$ cat src/rtl/pr_timer.sv
// pr_timer: memory-mapped programmable down-counter with an interrupt output.
// Registers are word-addressed from BASE_ADDR: 0 CTRL, 1 PRESET, 2 COUNT (read-only).
// CTRL layout: [0] En, [2:1] Mode (1 = auto-reload, anything else = one-shot), [3] IM.
// Optional feature macro TIMER_PRESCALE_EN: adds CTRL[4] (PS), which slows counting
// to one decrement every PRESCALE cycles.
module pr_timer #(
    parameter logic [31:0] BASE_ADDR = 32'h0000_7F00,
    parameter int          PRESCALE  = 16
) (
    input  logic        clk,
    input  logic        reset,
    input  logic [31:0] addr,
    input  logic        we,
    input  logic [31:0] wd,
    output logic [31:0] rd,
    output logic        irq
);

    typedef enum logic [1:0] {
        ST_IDLE = 2'd0,
        ST_LOAD = 2'd1,
        ST_CNT  = 2'd2,
        ST_INT  = 2'd3
    } state_e;

`ifdef TIMER_PRESCALE_EN
    localparam logic [4:0] CTRL_MASK = 5'h1F;
    localparam int         PS_W      = (PRESCALE > 1) ? $clog2(PRESCALE) : 1;
    localparam logic [PS_W-1:0] PS_LAST = PS_W'(PRESCALE - 1);
    logic [PS_W-1:0] ps_cnt_q, ps_cnt_d;
`else
    localparam logic [4:0] CTRL_MASK = 5'h0F;
`endif

    state_e      state_q, state_d;
    logic [4:0]  ctrl_q, ctrl_d;
    logic [31:0] preset_q, preset_d;
    logic [31:0] count_q, count_d;
    logic        pending_q, pending_d;

    logic        sel_s;
    logic [1:0]  idx_s;
    logic        wr_ctrl_s;
    logic        wr_preset_s;
    logic        tick_s;
    logic        reload_mode_s;

    // Address decode and write strobes for the register window.
    always_comb begin
        sel_s       = (addr >= BASE_ADDR) && (addr <= (BASE_ADDR + 32'd11));
        idx_s       = addr[3:2];
        wr_ctrl_s   = we && sel_s && (idx_s == 2'd0);
        wr_preset_s = we && sel_s && (idx_s == 2'd1);
        reload_mode_s = (ctrl_q[2:1] == 2'b01);
`ifdef TIMER_PRESCALE_EN
        if (ctrl_q[4]) begin
            tick_s = (ps_cnt_q == PS_LAST);
        end else begin
            tick_s = 1'b1;
        end
`else
        tick_s = 1'b1;
`endif
    end

    // Next-state logic: CPU writes, counting FSM and interrupt pending flag.
    always_comb begin
        state_d   = state_q;
        ctrl_d    = ctrl_q;
        preset_d  = preset_q;
        count_d   = count_q;
        pending_d = pending_q;
`ifdef TIMER_PRESCALE_EN
        ps_cnt_d  = ps_cnt_q;
`endif

        // CPU side: any CTRL/PRESET write acknowledges a pending interrupt.
        if (wr_ctrl_s) begin
            ctrl_d = wd[4:0] & CTRL_MASK;
        end else begin
            ctrl_d = ctrl_q;
        end
        if (wr_preset_s) begin
            preset_d = wd;
        end else begin
            preset_d = preset_q;
        end
        if (wr_ctrl_s || wr_preset_s) begin
            pending_d = 1'b0;
        end else begin
            pending_d = pending_q;
        end

        case (state_q)
            ST_IDLE: begin
`ifdef TIMER_PRESCALE_EN
                ps_cnt_d = '0;
`endif
                if (ctrl_q[0]) begin
                    state_d = ST_LOAD;
                end else begin
                    state_d = ST_IDLE;
                end
            end
            ST_LOAD: begin
`ifdef TIMER_PRESCALE_EN
                ps_cnt_d = '0;
`endif
                count_d = preset_q;
                state_d = ST_CNT;
            end
            ST_CNT: begin
                if (!ctrl_q[0]) begin
                    state_d = ST_IDLE;
                end else if (tick_s) begin
`ifdef TIMER_PRESCALE_EN
                    ps_cnt_d = '0;
`endif
                    // A count of 0 or 1 both expire here, so PRESET=0 acts as 1.
                    if (count_q > 32'd1) begin
                        count_d = count_q - 32'd1;
                    end else begin
                        count_d   = 32'd0;
                        pending_d = 1'b1;
                        state_d   = ST_INT;
                    end
                end else begin
`ifdef TIMER_PRESCALE_EN
                    ps_cnt_d = ps_cnt_q + 1'b1;
`endif
                    state_d = ST_CNT;
                end
            end
            ST_INT: begin
                if (reload_mode_s) begin
                    pending_d = 1'b0;
                    state_d   = ST_LOAD;
                end else begin
                    state_d = ST_IDLE;
                    // A CPU CTRL write in this cycle takes priority over the auto-disable.
                    if (!wr_ctrl_s) begin
                        ctrl_d[0] = 1'b0;
                    end else begin
                        ctrl_d[0] = wd[0];
                    end
                end
            end
            default: begin
                state_d = ST_IDLE;
            end
        endcase
    end

    // State registers with asynchronous active-low reset.
    always_ff @(posedge clk or negedge reset) begin
        if (!reset) begin
            state_q   <= ST_IDLE;
            ctrl_q    <= 5'd0;
            preset_q  <= 32'd0;
            count_q   <= 32'd0;
            pending_q <= 1'b0;
`ifdef TIMER_PRESCALE_EN
            ps_cnt_q  <= '0;
`endif
        end else begin
            state_q   <= state_d;
            ctrl_q    <= ctrl_d;
            preset_q  <= preset_d;
            count_q   <= count_d;
            pending_q <= pending_d;
`ifdef TIMER_PRESCALE_EN
            ps_cnt_q  <= ps_cnt_d;
`endif
        end
    end

    // Read mux: selected register inside the window, zero elsewhere.
    always_comb begin
        rd = 32'd0;
        if (sel_s) begin
            case (idx_s)
                2'd0:    rd = {27'd0, ctrl_q};
                2'd1:    rd = preset_q;
                2'd2:    rd = count_q;
                default: rd = 32'd0;
            endcase
        end else begin
            rd = 32'd0;
        end
    end

    assign irq = pending_q & ctrl_q[3];

endmodule

$ cat config.mk
export PLATFORM = ihp-sg13g2
export DESIGN_NAME = pr_timer
export DESIGN_NICKNAME = d
export VERILOG_FILES = /design/src/rtl/pr_timer.sv
export SDC_FILE = /design/constraint.sdc
export NUM_CORES = 1
export LEC_CHECK = 0
export ABC_AREA = 1
export BUFFER_PORTS_ARGS = -buffer_cell sg13g2_buf_2
export CAP_MARGIN = 20
export CELL_PAD_IN_SITES_DETAIL_PLACEMENT = 1
export CELL_PAD_IN_SITES_GLOBAL_PLACEMENT = 2
export CORE_AREA = 24 24 174 177
export DETAILED_ROUTE_END_ITERATION = 8
export DIE_AREA = 0 0 198 201
export MAX_ROUTING_LAYER = Metal4
export PLACE_DENSITY = 0.86
export SETUP_SLACK_MARGIN = 0.4
export SLEW_MARGIN = 20
export SYNTH_ARGS = -nofsm -noshare
export SYNTH_HDL_FRONTEND = slang
export SYNTH_SLANG_ARGS = --single-unit
export TNS_END_PERCENT = 30
$ cat constraint.sdc
create_clock -name clk -period 1.5 [get_ports clk]
set_input_delay 0.225 -clock clk [delete_from_list [all_inputs] [get_ports clk]]
set_output_delay 0.225 -clock clk [all_outputs]
set_load 0.02 [all_outputs]
# After elaboration in Yosys (flattened, before gate mapping)
# Cells that the tools add are included.
# op_classes
n_lt_le_gt_ge	3
n_reduce_logical	9
bitwise	1
eq_ne	8
addsub	1
muxes	19
shift	0
n_mul	0
div_mod_pow	0
# op_table
op	count
32-bit 2-to-1 mux	3
32-bit case mux with 3 select lines	1
32-bit case mux with 2 select lines	1
32-bit by 15-bit greater-or-equal comparator with 1-bit output (second input constant)	1
32-bit by 1-bit > comparator with 1-bit output (second input constant)	1
32-bit by 15-bit less-or-equal comparator with 1-bit output (second input constant)	1
32-bit by 1-bit subtractor with 32-bit output (second input constant)	1
1-bit 2-to-1 mux	10
2-bit case mux with 4 select lines	1
2-bit by 1-bit == test with 1-bit output (second input constant)	3
2-bit == test (second input constant)	3
1-bit logical AND	4
2-bit zero test	2
2-bit 2-to-1 mux	2
3-bit inequality test (second input constant)	1
2-bit inequality test (second input constant)	1
1-bit case mux with 2 select lines	1
2-bit AND reduction	1
2-bit nonzero test	1
1-bit AND	1
1-bit logical OR	1
# totals
out_inout_bits	33
inputBits	67
mem_bits_ro	0
reg_bits	71
ram_bits	0
latchBits	0
mem_count	0

# Longest topological paths before layout
# depth
ltp_word	9
depth_mapped	12
depth_no_buf	12

# Worst setup path before layout
# Ideal clock, no wire load.
# synth_timing
path_type	input to output
from	in addr[6]
to	out rd[3]
n_path_buf	1
arrival_time_ns	1.085
t_required_ns	1.275
path_stages	7
slack_ns	0.190
cell_sequence	nor4_1 nor2b_1 nand4_1 nor2_1 inv_1 buf_1 a21oi_1
# synth_between
elab_chain_cells	3
# synth_lines
element	line_no	text
start, declared	12	input logic [31:0] addr,
32-bit by 15-bit greater-or-equal comparator with 1-bit output or 32-bit by 15-bit less-or-equal comparator with 1-bit output (tied branches)	50	sel_s = (addr >= BASE_ADDR) && (addr <= (BASE_ADDR + 32'd11));
1-bit logical AND (*)	50	
32-bit 2-to-1 mux (*)	180	if (sel_s) begin
end, declared	15	output logic [31:0] rd,
# Every way passes the cells marked *; elsewhere a longest branch is shown, timed or not.

# Worst setup path after layout
# layout_timing
from	in addr[19]
to	out rd[25]
# The elaborated chain is that of the path after synthesis.

==> metrics <==
status=finished with violations; failing checks=max-fanout violations; most frequent cells in the layout=buf_2, inv_1, nand2_1; drt first pass iters=4; Mapped Cells=553; # IOs=100; GP Congestion=0.6348; Yosys cell types=27; Netlist Area Pre-Place=0.007501 sq mm; clock skew=0.003361 ns; Lkg Pwr=727.3 nW; vias=4373; Yosys reg bits=71; Tap Count=0; CP required=1.27 ns; worst hold path cell count=3; Finished Layout Cells=743; # hold bufs at CTS=0; Clk Tree Root Cell=buf_8; FILL cells=1588; final slew viol count=0; final hold violations=0; post-synthesis area per instance=13.56 sq um; hold path startpoint=wd[26]; Worst Setup End Kind=output port; Initial Util=33.97%; Tot GR Track Use=9.899%; Metal3 WL=8168 microns; post-synthesis net count=620; R2R Path End=count_q[15]; placed insts=689; die area=0.03980 sq mm; Max-cap violations=0; DP HPWL=16020 microns; initial antenna violation count=0; largest net degree at the start of global routing=17; Area Growth Syn to Fin=38.39%; drt initial violations=182; Post-Route WL=20800 microns; number of H-tree levels=4; Metal2 WL=12030 microns; WHS Endpoint=preset_q[26]; Synth Flop Type=dfrbpq_1; clk sinks=71; Die H=201 microns; antenna cells=0; Worst VDD drop=10.44 mV; R2R cell count=8; first-pass GRT wire length=32130 microns; Sequential cell area=0.003502 sq mm; crit path DAT=1.20 ns; Worst setup SP type=primary input; setup TNS=0 ns; worst-path fanout max=8; Worst Tran Pin Value=0.3008 ns; PwrDens=481.3 mW/mm^2; fin crit share=95.28%; IO Port Bufs=97; max-fanout violation count=1; Final Util=47.02%; worst r2r src=count_q[7]; number of global-route vias before repair=4647; slew margin rel.=88.00%; sequential area share after synthesis=46.38%; DR WL/cell=27.99 microns; CTS clk-pin slew, worst paths=0.03 ns; # rows=39; Synthesis Warnings=1; commonest non-fill, non-tap cell in the layout=buf_2; dpl ws=0.04417 ns; routed vias/inst=5.886; Multi-input gate area=0.003493 sq mm; setup ws final=0.07073 ns; Residual DRC=0; Worst Hold Class=in2reg; GRT Residual Overflow=0; core area=0.02208 sq mm; antenna-violating nets left=0; Final min period=1.429 ns; critical path type=in2out; Max Clock Freq=0.6997 GHz; Metal4 routed WL=602 microns; CTS tree=done; Final nets=803; RSZ-0062 raised after global routing=yes; worst reg2reg setup slack=0.20 ns; Die Width=198 microns; TritonCTS Buffers=17; share of post-route cells with drive strength above 1=30.42%; Final setup viols=0; clock latency on the worst-skew pair=0.29 ns; CTS Buffer Depth=2
-- critical path, cell delays in order --
cell	delay (ns)
buf_2	0.06
nor4_2	0.13
nor2b_2	0.13
nand4_1	0.13
nor2_2	0.12
inv_2	0.07
buf_8	0.09
buf_16	0.08
nor2_2	0.08
buf_8	0.10
-- cells by family (layout without fill, tap and decap cells) --
kind of cell / count (synthesis) / count (layout) / synth area share (%)
AND/OR/NAND/NOR: 208 / 208 / 22.26
AO/OA/AOI/OAI: 158 / 158 / 20.64
buffers and inverters: 109 / 299 / 9.364
flip-flops: 71 / 71 / 46.38
XOR/XNOR: 7 / 7 / 1.355
-- flip-flops by register name, indices dropped and copies added (netlist names) --
signal,flops
count_q,32
pending_q,1
ctrl_q,4
state_q,2
preset_q,32
-- per-layer routing --
layer | global-route usage [%] | part of all wire [%] | vias up
Metal4 | 0 | 2.9 | 0
Metal2 | 19.71 | 58 | 1998
Metal3 | 9.969 | 39 | 90
Metal5 | - | 0 | -
Metal1 | - | - | 2285
-- synth_stat cells (2+ instances only) --
cell type,n,share of area (%)
a21oi_1,39,4.7
a22oi_1,56,8.1
buf_1,19,1.8
buf_2,5,0.60
buf_4,6,1.2
dfrbpq_1,71,46
inv_1,78,5.7
nand2_1,80,7.7
nand2_2,4,0.58
nand2b_1,3,0.36
nand3_1,20,2.4
nand4_1,3,0.44
nor2_1,69,6.7
nor2_2,5,0.73
nor2b_1,6,0.73
nor3_1,8,0.97
nor3_2,2,0.44
nor4_1,5,0.73
o21ai_1,60,7.3
xnor2_1,7,1.4
-- where the power goes --
part	switching (mW)	internal, mW
combinational	0.0777	0.0714
clock	0.676	1.61
sequential	0.000000267	2.56
-- what timing repair did --
item,4_1_cts,5_1_grt
setup buffers,28,0
resized for setup,49,16
pin swaps,15,2
endpoints found under the setup margin,81,102
-- final cells by class --
cell class                      instances  share of cell area, %
Clock buffer                           17                  7.219
Multi-Input combinational cell        373                  33.65
Clock inverter                          9                 0.4719
Timing Repair Buffer                  194                  20.52
Inverter                               79                  4.405
Sequential cell                        71                  33.74
-- through the flow --
stage | hold slack (ns) | power [mW] | instance area (sq um)
final | 0.1083 | 4.996 | 10380
after global routing | 0.06357 | 5.131 | 10380
after CTS | 0.08726 | 5.032 | 10200
after detailed placement | 0.2937 | 2.723 | 8927
after global placement | 0.2754 | 2.720 | 8927
after floorplan | 0.2628 | 2.611 | 7659
-- worst max path at each step --
stage          startpoint  cells past startpoint  slack, ns      to
6_report         addr[19]                     10       0.07  rd[25]
2_1_floorplan     addr[6]                      7       0.33   rd[3]
3_5_place_dp      addr[6]                     10       0.04  rd[10]
3_3_place_gp      addr[6]                     10       0.07   rd[8]
5_1_grt           addr[6]                     10      -0.02  rd[27]
4_1_cts           addr[6]                     10        0.1  rd[25]
(Power assumes the default switching activity.)
